===== src/rtl/icache_dm_if.sv =====
// rtl/icache_dm_if.sv - fetch-side and memory-side handshake signals of icache_dm
interface icache_dm_if;
  logic        dp_imemREN;
  logic [31:0] dp_imemaddr;
  logic        dp_ihit;
  logic [31:0] dp_imemload;
  logic        mem_iREN;
  logic [31:0] mem_iaddr;
  logic        mem_iwait;
  logic [31:0] mem_iload;

  // slave: the cache itself; master: the fetch stage plus memory controller around it
  modport slave (
    input  dp_imemREN, dp_imemaddr, mem_iwait, mem_iload,
    output dp_ihit, dp_imemload, mem_iREN, mem_iaddr
  );

  modport master (
    output dp_imemREN, dp_imemaddr, mem_iwait, mem_iload,
    input  dp_ihit, dp_imemload, mem_iREN, mem_iaddr
  );
endinterface


===== src/rtl/icache_dm.sv =====
// rtl/icache_dm.sv - direct-mapped, one-word-per-block instruction cache
// Optional ICACHE_STATS_EN adds saturating hit_count/miss_count outputs.
module icache_dm #(
  parameter int NSETS = 16
) (
  input  logic        CLK,
  input  logic        nRST,
  input  logic        icache_inv,
`ifdef ICACHE_STATS_EN
  output logic [31:0] hit_count,
  output logic [31:0] miss_count,
`endif
  icache_dm_if.slave  cif
);
  localparam int IDXW = $clog2(NSETS);
  localparam int TAGW = 30 - IDXW;

  typedef enum logic {IDLE, FILL} state_t;
  state_t state, next_state;

  logic [NSETS-1:0] valid;
  logic [TAGW-1:0]  tags [NSETS];
  logic [31:0]      data [NSETS];
  logic [29:0]      miss_addr;

  logic [IDXW-1:0]  idx, fill_idx;
  logic [TAGW-1:0]  tag, fill_tag;
  logic             hit, miss_start, fill_done;
  logic [1:0]       unused_byte_off;

  assign idx             = cif.dp_imemaddr[IDXW+1:2];
  assign tag             = cif.dp_imemaddr[31:IDXW+2];
  assign unused_byte_off = cif.dp_imemaddr[1:0];
  assign fill_idx        = miss_addr[IDXW-1:0];
  assign fill_tag        = miss_addr[29:IDXW];

  assign hit = cif.dp_imemREN & valid[idx] & (tags[idx] == tag)
             & (state == IDLE) & ~icache_inv;
  // invalidate outranks starting a miss
  assign miss_start = (state == IDLE) & cif.dp_imemREN & ~hit & ~icache_inv;
  assign fill_done  = (state == FILL) & ~cif.mem_iwait;

  assign cif.dp_ihit     = hit;
  assign cif.dp_imemload = hit ? data[idx] : '0;

  always_ff @(posedge CLK, negedge nRST) begin
    if (!nRST) state <= IDLE;
    else       state <= next_state;
  end

  always_comb begin
    next_state    = state;
    cif.mem_iREN  = 1'b0;
    cif.mem_iaddr = '0;
    case (state)
      IDLE: if (miss_start) next_state = FILL;
      FILL: begin
        cif.mem_iREN  = 1'b1;
        cif.mem_iaddr = {miss_addr, 2'b00};
        if (!cif.mem_iwait) next_state = IDLE;
      end
      default: next_state = IDLE;
    endcase
  end

  always_ff @(posedge CLK, negedge nRST) begin
    if (!nRST) begin
      valid     <= '0;
      miss_addr <= '0;
      for (int i = 0; i < NSETS; i++) begin
        tags[i] <= '0;
        data[i] <= '0;
      end
    end else begin
      if (miss_start) miss_addr <= cif.dp_imemaddr[31:2];
      if (fill_done) begin
        tags[fill_idx]  <= fill_tag;
        data[fill_idx]  <= cif.mem_iload;
        valid[fill_idx] <= 1'b1;
      end
      // placed last so an invalidate on the fill-completion cycle leaves the new line invalid
      if (icache_inv) valid <= '0;
    end
  end

`ifdef ICACHE_STATS_EN
  always_ff @(posedge CLK, negedge nRST) begin
    if (!nRST) begin
      hit_count  <= '0;
      miss_count <= '0;
    end else begin
      if (hit && hit_count != '1)         hit_count  <= hit_count + 32'd1;
      if (miss_start && miss_count != '1) miss_count <= miss_count + 32'd1;
    end
  end
`endif
endmodule

===== src/flat_wrapper.sv =====
// flat-port wrapper written by rule: the top's interface ports become plain ports
module icache_dm_flat 
#(
  parameter int NSETS = 16
)
  (CLK, nRST, icache_inv, cif_dp_imemREN, cif_dp_imemaddr, cif_mem_iwait, cif_mem_iload, cif_dp_ihit, cif_dp_imemload, cif_mem_iREN, cif_mem_iaddr);
  icache_dm_if cif_i ();
  input  logic CLK;
  input  logic nRST;
  input  logic icache_inv;
  input wire logic [$bits(cif_i.dp_imemREN)-1:0] cif_dp_imemREN;
  input wire logic [$bits(cif_i.dp_imemaddr)-1:0] cif_dp_imemaddr;
  input wire logic [$bits(cif_i.mem_iwait)-1:0] cif_mem_iwait;
  input wire logic [$bits(cif_i.mem_iload)-1:0] cif_mem_iload;
  output wire logic [$bits(cif_i.dp_ihit)-1:0] cif_dp_ihit;
  output wire logic [$bits(cif_i.dp_imemload)-1:0] cif_dp_imemload;
  output wire logic [$bits(cif_i.mem_iREN)-1:0] cif_mem_iREN;
  output wire logic [$bits(cif_i.mem_iaddr)-1:0] cif_mem_iaddr;
  assign cif_i.dp_imemREN = cif_dp_imemREN;
  assign cif_i.dp_imemaddr = cif_dp_imemaddr;
  assign cif_i.mem_iwait = cif_mem_iwait;
  assign cif_i.mem_iload = cif_mem_iload;
  assign cif_dp_ihit = cif_i.dp_ihit;
  assign cif_dp_imemload = cif_i.dp_imemload;
  assign cif_mem_iREN = cif_i.mem_iREN;
  assign cif_mem_iaddr = cif_i.mem_iaddr;
  icache_dm #(.NSETS(NSETS)) u_core (.CLK(CLK), .nRST(nRST), .icache_inv(icache_inv), .cif(cif_i));
endmodule

===== config.mk =====
export PLATFORM = ihp-sg13g2
export DESIGN_NAME = icache_dm_flat
export DESIGN_NICKNAME = d
export VERILOG_FILES = /design/src/rtl/icache_dm_if.sv /design/src/rtl/icache_dm.sv /design/src/flat_wrapper.sv
export SDC_FILE = /design/constraint.sdc
export NUM_CORES = 1
export LEC_CHECK = 0
export BUFFER_PORTS_ARGS = -buffer_cell sg13g2_buf_2
export CORE_MARGIN = 17
export CORE_UTILIZATION = 30
export CTS_BUF_LIST = sg13g2_buf_8
export DETAILED_ROUTE_END_ITERATION = 6
export HOLD_SLACK_MARGIN = 0.06
export PLACE_DENSITY = 0.5
export SETUP_SLACK_MARGIN = 0.1
export SLEW_MARGIN = 20
export SYNTH_ARGS = -nofsm -noshare
export SYNTH_HDL_FRONTEND = slang
export SYNTH_SLANG_ARGS = --single-unit

===== constraint.sdc =====
create_clock -name CLK -period 2.1 [get_ports CLK]
set_clock_uncertainty 0.2 [all_clocks]
set_input_delay 0.105 -clock CLK [delete_from_list [all_inputs] [get_ports CLK]]
set_output_delay 0.105 -clock CLK [all_outputs]
set_load 0.005 [all_outputs]

==> metrics.md, run 1 <==
| Metric | Value |
|---|---|
| Outcome | finished, violations left |
| Violated checks | max-fanout violations, negative setup slack |
| # Taps | 0 |
| Crit path required time | 1.79 ns |
| Synthesis-to-finish area growth | 14.8% |
| Most numerous cell in the Yosys netlist | mux2_1 |
| Wire per inst | 48.4 um |
| Synth Flop Type | dfrbpq_1 |
| Slew margin rel. | 82.0% |
| Fin Hold WS | 0.105 ns |
| Core Footprint | 0.274 mm^2 |
| Reg2reg setup slack | 0.02 ns |
| Final HPWL DP | 131,000 um |
| Worst Tran Pin Value | 0.452 ns |
| Period utilisation layout | 130% |
| Rows | 138 |
| Root Buffer | buf_8 |
| Cell Area, Synth | between 0.08 and 0.09 mm^2 |
| Fin nets | 3,794 |
| Pre-CTS setup slack | -0.685 ns |
| Synth top area share | 57.6% |
| Area leader, netlist | dfrbpq_1 |
| Vias in the first global route | approximately 30,000 |
| WHS Endpoint | u_core.valid[1] |
| Cell depth of the worst hold path | 2 |
| Pins Over Slew Limit | 0 |
| Maxcap violations | 0 |
| Max Clock Freq | 367 MHz |
| Largest family of logic cells by synthesized area | multiplexers |
| Post-synthesis sequential area ratio | 57.6% |
| First drt pass iteration count | 4 |
| Simple-gate share of the synthesized area | 2.49% |
| Synth cell count leaders | mux2_1, dfrbpq_1, mux4_1, buf_1, nor2_1 |
| Gpl congestion | 0.461 |
| Mean post-synth cell area | 28.8 um^2 |
| PD cells | slightly above 600 mW/mm^2 |
| Max-fanout violation count | 1 |
| Chip width | 560 um |
| TritonCTS clock tree | done |
| Synth top area cells | dfrbpq_1, mux2_1, mux4_1, buf_1, buf_16 |
| Xor and xnor area share after synthesis | 0.596% |
| Number of buffers created by CTS | 172 |
| Design area | 0.0951 mm^2 |
| FF-to-FF path depth | 12 |
| Latest clock arrival within the worst-skew pair | about 0.48 ns |
| Max VDD drop | 10.4 mV |
| Final Util | a little over a third |
| Layout cell share with drive strength beyond 1 | 17.0% |
| Routed via count | between 20,000 and 30,000 |
| Worst Setup SP | u_core.tags[196] |
| Routed WL | 181,000 um |
| Starting Density | 30.2% |
| CP max FO | 6 |
| RR Startpoint | u_core.tags[321] |
| Clock transition at path regs | approximately 0.03 ns |
| Cells after Synth | 2,877 |
| Synth cell types | 37 |
| First-pass GRT wire length | 259,000 um |
| RR Endpoint | u_core.miss_addr[12] |
| Worst setup SP type | flip-flop |
| Metal2 WL | just over 90,000 um |
| Routed Antenna Nets | 0 |
| HP Class | reg2reg |
| Global Route Usage Sum | between 7 and 8% |
| Via/cell ratio | 6.98 |
| IO Pins | about 140 |
| Post-synthesis compound-gate area fraction | 0.236% |
| Die ar. | between 0.3 and 0.4 mm^2 |
| DRT iter0 DRCs | 963 |
| # port buffers | 130 |
| Routed length on Metal4 | between 900 and 1000 um |
| Fin crit period | about 2.7 ns |
| Metal3 wire len | 87,400 um |
| CTS Sinks | about 980 |
| Residual DRC | 0 |
| H-tree depth | 5 |
| N_diodes | 0 |
| WP data arrival | 2.42 ns |
| WS Path Type | reg2out |
| Final worst slack | -0.624 ns |
| RSZ-0062 raised after global routing | true |
| Placed Area | 0.0881 mm^2 |
| Largest net degree at the start of global routing | 17 |
| Setup Viol. Count Final | 33 |
| CTS max path bufs | 4 |
| Worst hold start | u_core.valid[1] |
| Leak | around 12,000 nW |
| Grt ovf | 0 |
| Fin. Hold Viols | 0 |
| Tot Pwr | 59.0 mW |
| YS warnings | 1 |
| Synth Register Bits | about 1,000 |
| Die Y | ~560 um |
| Initial antenna violation count | 4 |
| Mux cell area share after synthesis | 34.7% |
| Setup crit end kind | output pin |
[area by class of cell]
cell class,instances,area [um^2]
Tie cell,2,14.5
Multi-Input combinational cell,1556,31600
Clock inverter,5,32.7
Timing Repair Buffer,1010,11500
Inverter,8,52.6
Clock buffer,177,4170
Fill cell,16462,179000
Sequential cell,975,47800
[cells by family after synthesis]
logic type	after synthesis
AO/OA/AOI/OAI	16
XOR/XNOR	34
buffers and inverters	345
flip-flops	975
multiplexers	1290
other	1
AND/OR/NAND/NOR	216
[how the worst max path moves through the flow]
stage                     endpoint  slack, ns  cells past startpoint
2_1_floorplan  u_core.miss_addr[1]       0.23                     13
3_3_place_gp    cif_dp_imemload[0]      -0.76                     16
3_5_place_dp    cif_dp_imemload[0]      -0.68                     16
4_1_cts         cif_dp_imemload[0]      -0.80                     13
5_1_grt         cif_dp_imemload[0]      -0.96                     12
6_report        cif_dp_imemload[0]      -0.62                     12
[routing by layer]
| layer | up-vias | track usage [%] | share of wire, % |
|---|---|---|---|
| Metal1 | 13326 | - | - |
| Metal4 | 2 | 0.0157 | 0.52 |
| Metal5 | - | 0 | 0.0039 |
| Metal3 | 107 | 13.1 | 48 |
| Metal2 | 12623 | 16.6 | 51 |
[metrics by stage]
stage,cells,setup TNS [ns]
2_1_floorplan,2878,0
3_5_place_dp,3397,-25.06
4_1_cts,3715,-24.53
6_report,3733,-19.47
3_3_place_gp,3397,-27.45
5_1_grt,3733,-33.15
[power breakdown]
part | switching (mW) | internal, mW
sequential | 2.57 | 35.4
clock | 5.04 | 6.23
combinational | 3.03 | 6.69
total | 10.6 | 48.3
[worst max-delay path, stage by stage (launching register included)]
cell,delay (ns)
dfrbpq_2,0.19
mux4_1,0.19
mux2_1,0.14
xnor2_1,0.20
nor2_2,0.08
or4_1,0.23
nor4_2,0.15
nand4_1,0.28
buf_4,0.17
buf_16,0.09
nor2b_2,0.08
buf_2,0.09
buf_2,0.07
[cell usage in the layout (no fill, tap or decap), drive strengths merged]
master | Yosys | layout
nand2b | 8 | 8
nand2 | 18 | 18
tielo | 1 | 2
inv | 8 | 13
and3 | 2 | 2
mux4 | 269 | 269
nand3 | 8 | 8
or4 | 1 | 1
dfrbpq | 975 | 975
dlygate4sd3 | 0 | 135
a22oi | 4 | 4
nand3b | 1 | 1
and4 | 3 | 3
nor4 | 8 | 8
nor2b | 39 | 39
nand4 | 7 | 7
and2 | 40 | 40
a21oi | 3 | 3
o21ai | 1 | 1
mux2 | 1021 | 1021
nor3 | 19 | 19
xnor2 | 19 | 19
buf | 337 | 1052
a221oi | 5 | 5
a21o | 3 | 3
nor2 | 59 | 59
or2 | 3 | 3
xor2 | 15 | 15
[sequential cells by signal, summed over array words and instances (netlist names)]
name / flops
u_core.data: 512
u_core.tags: 416
u_core.miss_addr: 30
u_core.valid: 16
u_core.state: 1
[repair_timing]
action,CTS,global route
pin swaps,11,6
hold buffers,123,12
setup buffers,13,6
gates resized for setup,24,16
endpoints found under the hold margin,636,56
setup endpoints to repair,93,94
Note: power is estimated with default switching activity, not from simulation.
==> run 2: changes to the inputs <==
Settings changed: ABC_AREA from default to 1.
==> run 2 against run 1 <==
The run still ends with max-fanout violations, negative setup slack unresolved. Core utilization is 0.051 points higher. Combinational power down 22%. Hold slack got worse by 0.021 ns. Largest cell class unchanged. Largest power group unchanged. Highest routed layer unchanged.
==> metrics.md, run 2 <==
| Metric | Value |
|---|---|
| Outcome | finished, violations left |
| Violated checks | max-fanout violations, negative setup slack |
| TritonCTS clock tree | done |
| Max VDD drop | 13.9 mV (+34%) |
| Via/cell ratio | 6.25 (-11%) |
| Mean post-synth cell area | 15.5 um^2 (-46%) |
| Cell depth of the worst hold path | 2 (unchanged) |
| Crit path required time | 1.79 ns (about the same) |
| Max-fanout violation count | 1 (unchanged) |
| Max Clock Freq | 389 MHz (+5.9%) |
| Area leader, netlist | dfrbpq_1 |
| Fill cells | 19,177 (+16%) |
| CTS max path bufs | 4 (unchanged) |
| Cell Count, Final, Fillers Out | 6,812 (+82%) |
| Layout cell share with drive strength beyond 1 | 11.6% (-5.3 points) |
| Initial antenna violation count | 6 (+2) |
| Total stage count of the critical path | 14 (+2) |
| Die ar. | 0.334 mm^2 (+6.6%) |
| # port buffers | 130 (unchanged) |
| Routed via count | 42,556 (+63%) |
| Placed Area | 0.0953 mm^2 (+8.1%) |
| Synth top area share | 53.9% (-3.8 points) |
| CP max FO | 3 (-3) |
| CP most frequent cell | nand3_1 |
| Largest reg by FF count | u_core.data |
| Routed WL | 223,000 um (+23%) |
| First-pass GRT wire length | 328,000 um (+26%) |
| Placed cell count | 6,492 (+91%) |
| Leak | 12,500 nW (+4.6%) |
| Most numerous cell in the Yosys netlist | nand2_1 |
| N_diodes | 0 (unchanged) |
| Buf+Inv Stages, Crit Path | 4 (unchanged) |
| Fin crit period | 2.57 ns (-0.152 ns) |
| Chip width | 578 um (+3.2%) |
| Core Footprint | 0.293 mm^2 (+7.1%) |
| RSZ-0062 raised after global routing | true |
| DRT iter0 DRCs | 2,008 (+110%) |
| Residual DRC | 0 (unchanged) |
| PD cells | 525 mW/mm^2 (-15%) |
| Final Util | 34.8% (+0.051 points) |
| Period utilisation layout | 122% (-7.2 points) |
| Worst setup SP type | flip-flop |
| Largest regs | u_core.data: 512 flops, u_core.tags: 416 flops, u_core.miss_addr: 30 flops |
| Synth top area cells | dfrbpq_1, o21ai_1, nand2_1, nand3_1, buf_1 |
| HP Class | reg2reg |
| Most frequent cells in the layout | nand2_1, o21ai_1, dfrbpq_1, buf_1, nand3_1 |
| Number of buffers created by CTS | 172 (unchanged) |
| WS Path Type | reg2out |
| CP top delay family | simple AND/OR/NAND/NOR gates |
| First drt pass iteration count | 5 (+1) |
| CP max stage cell | nor4_1 |
| Most common cell after layout, fill and taps aside | nand2_1 |
| Final HPWL DP | 168,000 um (+28%) |
| Synth Flop Type | dfrbpq_1 |
| YS warnings | 1 (unchanged) |
| Die Y | 578 um (+3.2%) |
| Synth cell count leaders | nand2_1, o21ai_1, dfrbpq_1, nand3_1, inv_1 |
| IO Pins | 135 (unchanged) |
| Fin nets | 6,874 (+81%) |
| Fin Hold WS | 0.0847 ns (-0.0207 ns) |
| Largest net degree at the start of global routing | 17 (unchanged) |
| Starting Density | 30.2% (-0.038 points) |
| Tot Pwr | 53.5 mW (-9.2%) |
| Root Buffer | buf_8 |
| Latest clock arrival within the worst-skew pair | 0.48 ns (about the same) |
| Clock transition at path regs | 0.03 ns (about the same) |
| H-tree depth | 5 (unchanged) |
| Gpl congestion | 0.463 (+0.28%) |
| Synth cell types | 30 (-19%) |
| Maxcap violations | 0 (unchanged) |
| Slew margin rel. | 86.0% (+4.1 points) |
| Pre-CTS setup slack | -0.713 ns (-0.0287 ns) |
| Worst path cell trace | nand2_1 -> nand3_1 -> nand3_1 -> nand3_1 -> a21oi_1 -> nor4_1 -> nand2_1 -> nor2_1 -> nand2_2 -> buf_8 -> buf_1 -> nor3_2 -> buf_2 -> buf_2 |
| Metal2 Use GR | 19.5% (+2.9 points) |
| Synth Register Bits | 975 (unchanged) |
| GR Util Metal3 | 14.5% (+1.5 points) |
| Global Route Usage Sum | 8.41% (+1.1 points) |
| GR Layer Usage Metal4 | 0.0775% (+0.062 points) |
| Setup Viol. Count Final | 33 (unchanged) |
| # Taps | 0 (unchanged) |
| WP data arrival | 2.27 ns (-0.15 ns) |
| Fin. Hold Viols | 0 (unchanged) |
| Worst Tran Pin Value | 0.351 ns (-0.102 ns) |
| Synthesis-to-finish area growth | 15.1% |
| Setup TNS | -12.70 ns (+6.77 ns) |
| Vias in the first global route | 43,559 (+45%) |
| Slowest stage delay, CP | 0.28 ns (about the same) |
| Rows | 143 (+3.6%) |
| Grt ovf | 0 (unchanged) |
| Design area | 0.102 mm^2 (+7.3%) |
| FF-to-FF path depth | 18 (+6) |
| Pins Over Slew Limit | 0 (unchanged) |
| Post-synthesis sequential area ratio | 53.9% (-3.8 points) |
| Max FFs per register | 512 (unchanged) |
| Setup crit end kind | output pin |
| Final worst slack | -0.472 ns (+0.152 ns) |
| Cells after Synth | 5,707 (+98%) |
| Busiest grt layer | Metal2 |
| Routed Antenna Nets | 0 (unchanged) |
| Cell Area, Synth | 0.0887 mm^2 (+7.0%) |
| CTS Sinks | 975 (unchanged) |
| Wire per inst | 32.7 um (-32%) |
-- run 2: kinds of logic (layout without fill, tap and decap cells) --
group / Yosys count / count (layout) / synth area share (%)
other: 1 / 2 / 0.00819
buffers and inverters: 874 / 1978 / 8.94
AOI/OAI and AO/OA: 1325 / 1325 / 13.6
xor gates and xnor gates: 2 / 2 / 0.0327
and+or+nand+nor: 2530 / 2530 / 23.6
DFF: 975 / 975 / 53.9
-- run 2: routing by layer --
layer / routed length, um / vias to the layer above
Metal5: 4 / -
Metal4: 5030 / 2
Metal3: 105000 / 620
Metal2: 113000 / 20216
Metal1: - / 21718
-- run 2: area by class of cell --
cell class | count | area, um^2 | share of cell area, %
Inverter | 353 | 1950 | 1.91
Clock inverter | 4 | 29.0 | 0.0285
Tie cell | 2 | 14.5 | 0.0142
Sequential cell | 975 | 47800 | 46.8
Clock buffer | 177 | 4170 | 4.09
Multi-Input combinational cell | 3857 | 33000 | 32.4
Timing Repair Buffer | 1444 | 15100 | 14.8
-- run 2: timing repair --
action                                  CTS  global route
pin swaps                                13            14
hold buffers                            122             0
endpoints found under the setup margin   79           144
gates resized for setup                  26            27
setup buffers                            10             7
hold endpoints to repair                662             0
-- run 2: final timing paths --
path	from	end	slack [ns]
worst max register to register	u_core.tags[95]	u_core.miss_addr[3]	0.13
worst max-delay path	u_core.tags[93]	cif_dp_imemload[0]	-0.47
min in group asynchronous	nRST	u_core.data[449]	0.28
worst min register to register	u_core.tags[55]	u_core.tags[55]	0.08
max in group asynchronous	nRST	u_core.data[345]	0.75
worst min-delay path	u_core.tags[55]	u_core.tags[55]	0.08
-- run 2: worst min-delay path: cells and delay by family, from the launching register on --
kind / cells / cell delay (ns)
simple gates: 1 / 0.04
compound gates: 1 / 0.04
flops: 1 / 0.17
-- run 2: report_power, final --
part / total (mW) / internal (mW) / switching [mW]
logic: 7.58 / 3.44 / 4.14
clock network: 11.3 / 6.23 / 5.07
registers: 34.6 / 32.8 / 1.87
total: 53.5 / 42.4 / 11.1
==> run 3: changes to the inputs <==
Settings changed: CORE_UTILIZATION 30 to 60, GPL_TIMING_DRIVEN from default to 1, PLACE_DENSITY 0.5 to 0.85.
==> run 3 against run 2 <==
Critical path type unchanged. Combinational power rose by 3%. Critical endpoint is now cif_dp_imemload[15]. Clock power barely moved. The flow still finishes with violations (max-fanout violations, negative setup slack). Final area shrank 0.86%.
==> metrics.md, run 3 (synthesis results as in run 2) <==
| Metric | Value |
|---|---|
| Via/cell ratio | 6.76 (+8.2%) |
| Max VDD drop | 13.9 mV (about the same) |
| Synthesis-to-finish area growth | 14.1% |
| Crit path required time | 1.79 ns (about the same) |
| TritonCTS clock tree | done |
| Setup TNS | -13.96 ns (-1.26 ns) |
| # Taps | 0 (unchanged) |
| Root Buffer | buf_8 |
| Rows | 101 (-29%) |
| Maxcap violations | 0 (unchanged) |
| Fin Hold WS | 0.0864 ns (+0.00163 ns) |
| Largest reg by FF count | u_core.data |
| Chip width | 418 um (-28%) |
| Clock transition at path regs | 0.03 ns (about the same) |
| Highest Signal Layer | Metal5 |
| Residual DRC | 0 (unchanged) |
| Leak | 3580 nW (-71%) |
| Tot Pwr | 53.7 mW (+0.24%) |
| Layout cell share with drive strength beyond 1 | 11.4% (-0.20 points) |
| First-pass GRT wire length | 314,000 um (-4.4%) |
| WS Path Type | reg2out |
| Area of the multi-input gates | 0.0331 mm^2 (+0.14%) |
| First drt pass iteration count | 5 (unchanged) |
| Grt ovf | 0 (unchanged) |
| Most frequent cells in the layout | nand2_1, o21ai_1, dfrbpq_1, buf_1, nand3_1 |
| FF-to-FF path depth | 8 (-10) |
| Number of buffers created by CTS | 171 (-0.58%) |
| Fin. Hold Viols | 0 (unchanged) |
| Gpl congestion | 0.512 (+11%) |
| Latest clock arrival within the worst-skew pair | 0.45 ns (-0.03 ns) |
| Slew margin rel. | 86.2% (+0.16 points) |
| Starting Density | 60.5% (+30 points) |
| Routed via count | 45,653 (+7.3%) |
| Worst setup SP type | flip-flop |
| Pins Over Slew Limit | 0 (unchanged) |
| Cell Count, Final, Fillers Out | 6,755 (-0.84%) |
| Vias in the first global route | 43,511 (-0.11%) |
| Metal3 wire len | 89,900 um (-14%) |
| Reg2reg setup slack | 0.05 ns (-0.08 ns) |
| Final worst slack | -0.461 ns (+0.0114 ns) |
| WP data arrival | 2.26 ns (about the same) |
| Die ar. | 0.175 mm^2 (-48%) |
| Core Footprint | 0.147 mm^2 (-50%) |
| RSZ-0062 raised after global routing | true |
| IO Pins | 135 (unchanged) |
| Final HPWL DP | 150,000 um (-11%) |
| H-tree depth | 5 (unchanged) |
| DRT iter0 DRCs | 3,973 (+98%) |
| Most common cell after layout, fill and taps aside | nand2_1 |
| # port buffers | 130 (unchanged) |
| CP max FO | 7 (+4) |
| Fin crit period | 2.56 ns (-0.0114 ns) |
| HP Class | reg2reg |
| Initial antenna violation count | 0 (-6) |
| Max FFs per register | 512 (unchanged) |
| Final Util | 69.0% (+34 points) |
| PD cells | 531 mW/mm^2 (+1.1%) |
| Fin nets | 6,818 (-0.81%) |
| CTS Sinks | 975 (unchanged) |
| Die Y | 418 um (-28%) |
| Largest net degree at the start of global routing | 17 (unchanged) |
| Max-fanout violation count | 1 (unchanged) |
| Worst Tran Pin Value | 0.347 ns (-0.00409 ns) |
| Violated checks | max-fanout violations, negative setup slack |
| Routed length on Metal4 | 17,500 um (+250%) |
| Setup crit end kind | output pin |
| Cell depth of the worst hold path | 2 (unchanged) |
| Fill cells | 6,433 (-66%) |
| Placed cell count | 6,443 (-0.75%) |
| Outcome | finished, violations left |
| Setup Viol. Count Final | 33 (unchanged) |
| Period utilisation layout | 122% (-0.54 points) |
| Global Route Usage Sum | 14.7% (+6.3 points) |
| Wire per inst | 30.5 um (-6.8%) |
| Routed WL | 206,000 um (-7.6%) |
| Largest regs | u_core.data: 512 flops, u_core.tags: 416 flops, u_core.miss_addr: 30 flops |
| Max Clock Freq | 391 MHz (+0.44%) |
| CTS max path bufs | 4 (unchanged) |
| Metal2 WL | 98,400 um (-13%) |
| Routed Antenna Nets | 0 (unchanged) |
| FF/Latch Area | 0.0478 mm^2 (about the same) |
run 3: timing repair:
action / CTS / global route
setup buffers: 4 / 15
pin swaps: 4 / 23
setup endpoints to repair: 70 / 151
hold buffers: 113 / 1
hold endpoints to repair: 607 / 2
gates resized for setup: 18 / 43
cloned: 0 / 0
run 3: routing by layer:
metal / global-route usage [%] / up-vias
Metal1: - / 21580
Metal2: 36.0 / 21527
Metal3: 23.1 / 2492
Metal4: 1.16 / 54
Metal5: 0 / -
run 3: worst paths after layout:
kind                            startpoint                    to
min reg2reg                u_core.data[59]       u_core.data[59]
max in group asynchronous             nRST       u_core.data[26]
min                        u_core.data[59]       u_core.data[59]
min in group asynchronous             nRST      u_core.tags[249]
max                        u_core.tags[97]   cif_dp_imemload[15]
max reg2reg                   u_core.state  u_core.miss_addr[15]
run 3: final cells by class:
type | count | area share [%]
Multi-Input combinational cell | 3857 | 32.7
Timing Repair Buffer | 1389 | 14.0
Tie cell | 2 | 0.0144
Clock inverter | 1 | 0.00538
Clock buffer | 177 | 4.13
Antenna cell | 1 | 0.00538
Sequential cell | 975 | 47.2
Inverter | 353 | 1.93
run 3: power by group:
part | switching [mW] | total, mW | internal (mW)
Clock | 4.85 | 11.1 | 6.22
Combinational | 4.40 | 7.77 | 3.37
Sequential | 2.05 | 34.8 | 32.8
Total | 11.3 | 53.7 | 42.4
run 3: through the flow:
step	area (um^2)	worst slack, ns
floorplan	88700	0.355
CTS	101000	-0.643
global placement	94500	-0.583
detailed placement	94500	-0.623
finish	101000	-0.461
global route	101000	-0.789
run 3: worst max-delay path, cell delays in order, from the launching register on:
cell,delay [ns]
dfrbpq_1,0.19
nand2b_1,0.07
nand3b_1,0.11
nand3_1,0.07
nand3_1,0.15
nand3_1,0.13
nand4_1,0.15
nor2_2,0.14
nand4_1,0.26
buf_4,0.16
buf_16,0.09
buf_16,0.08
nor3_2,0.08
buf_2,0.11
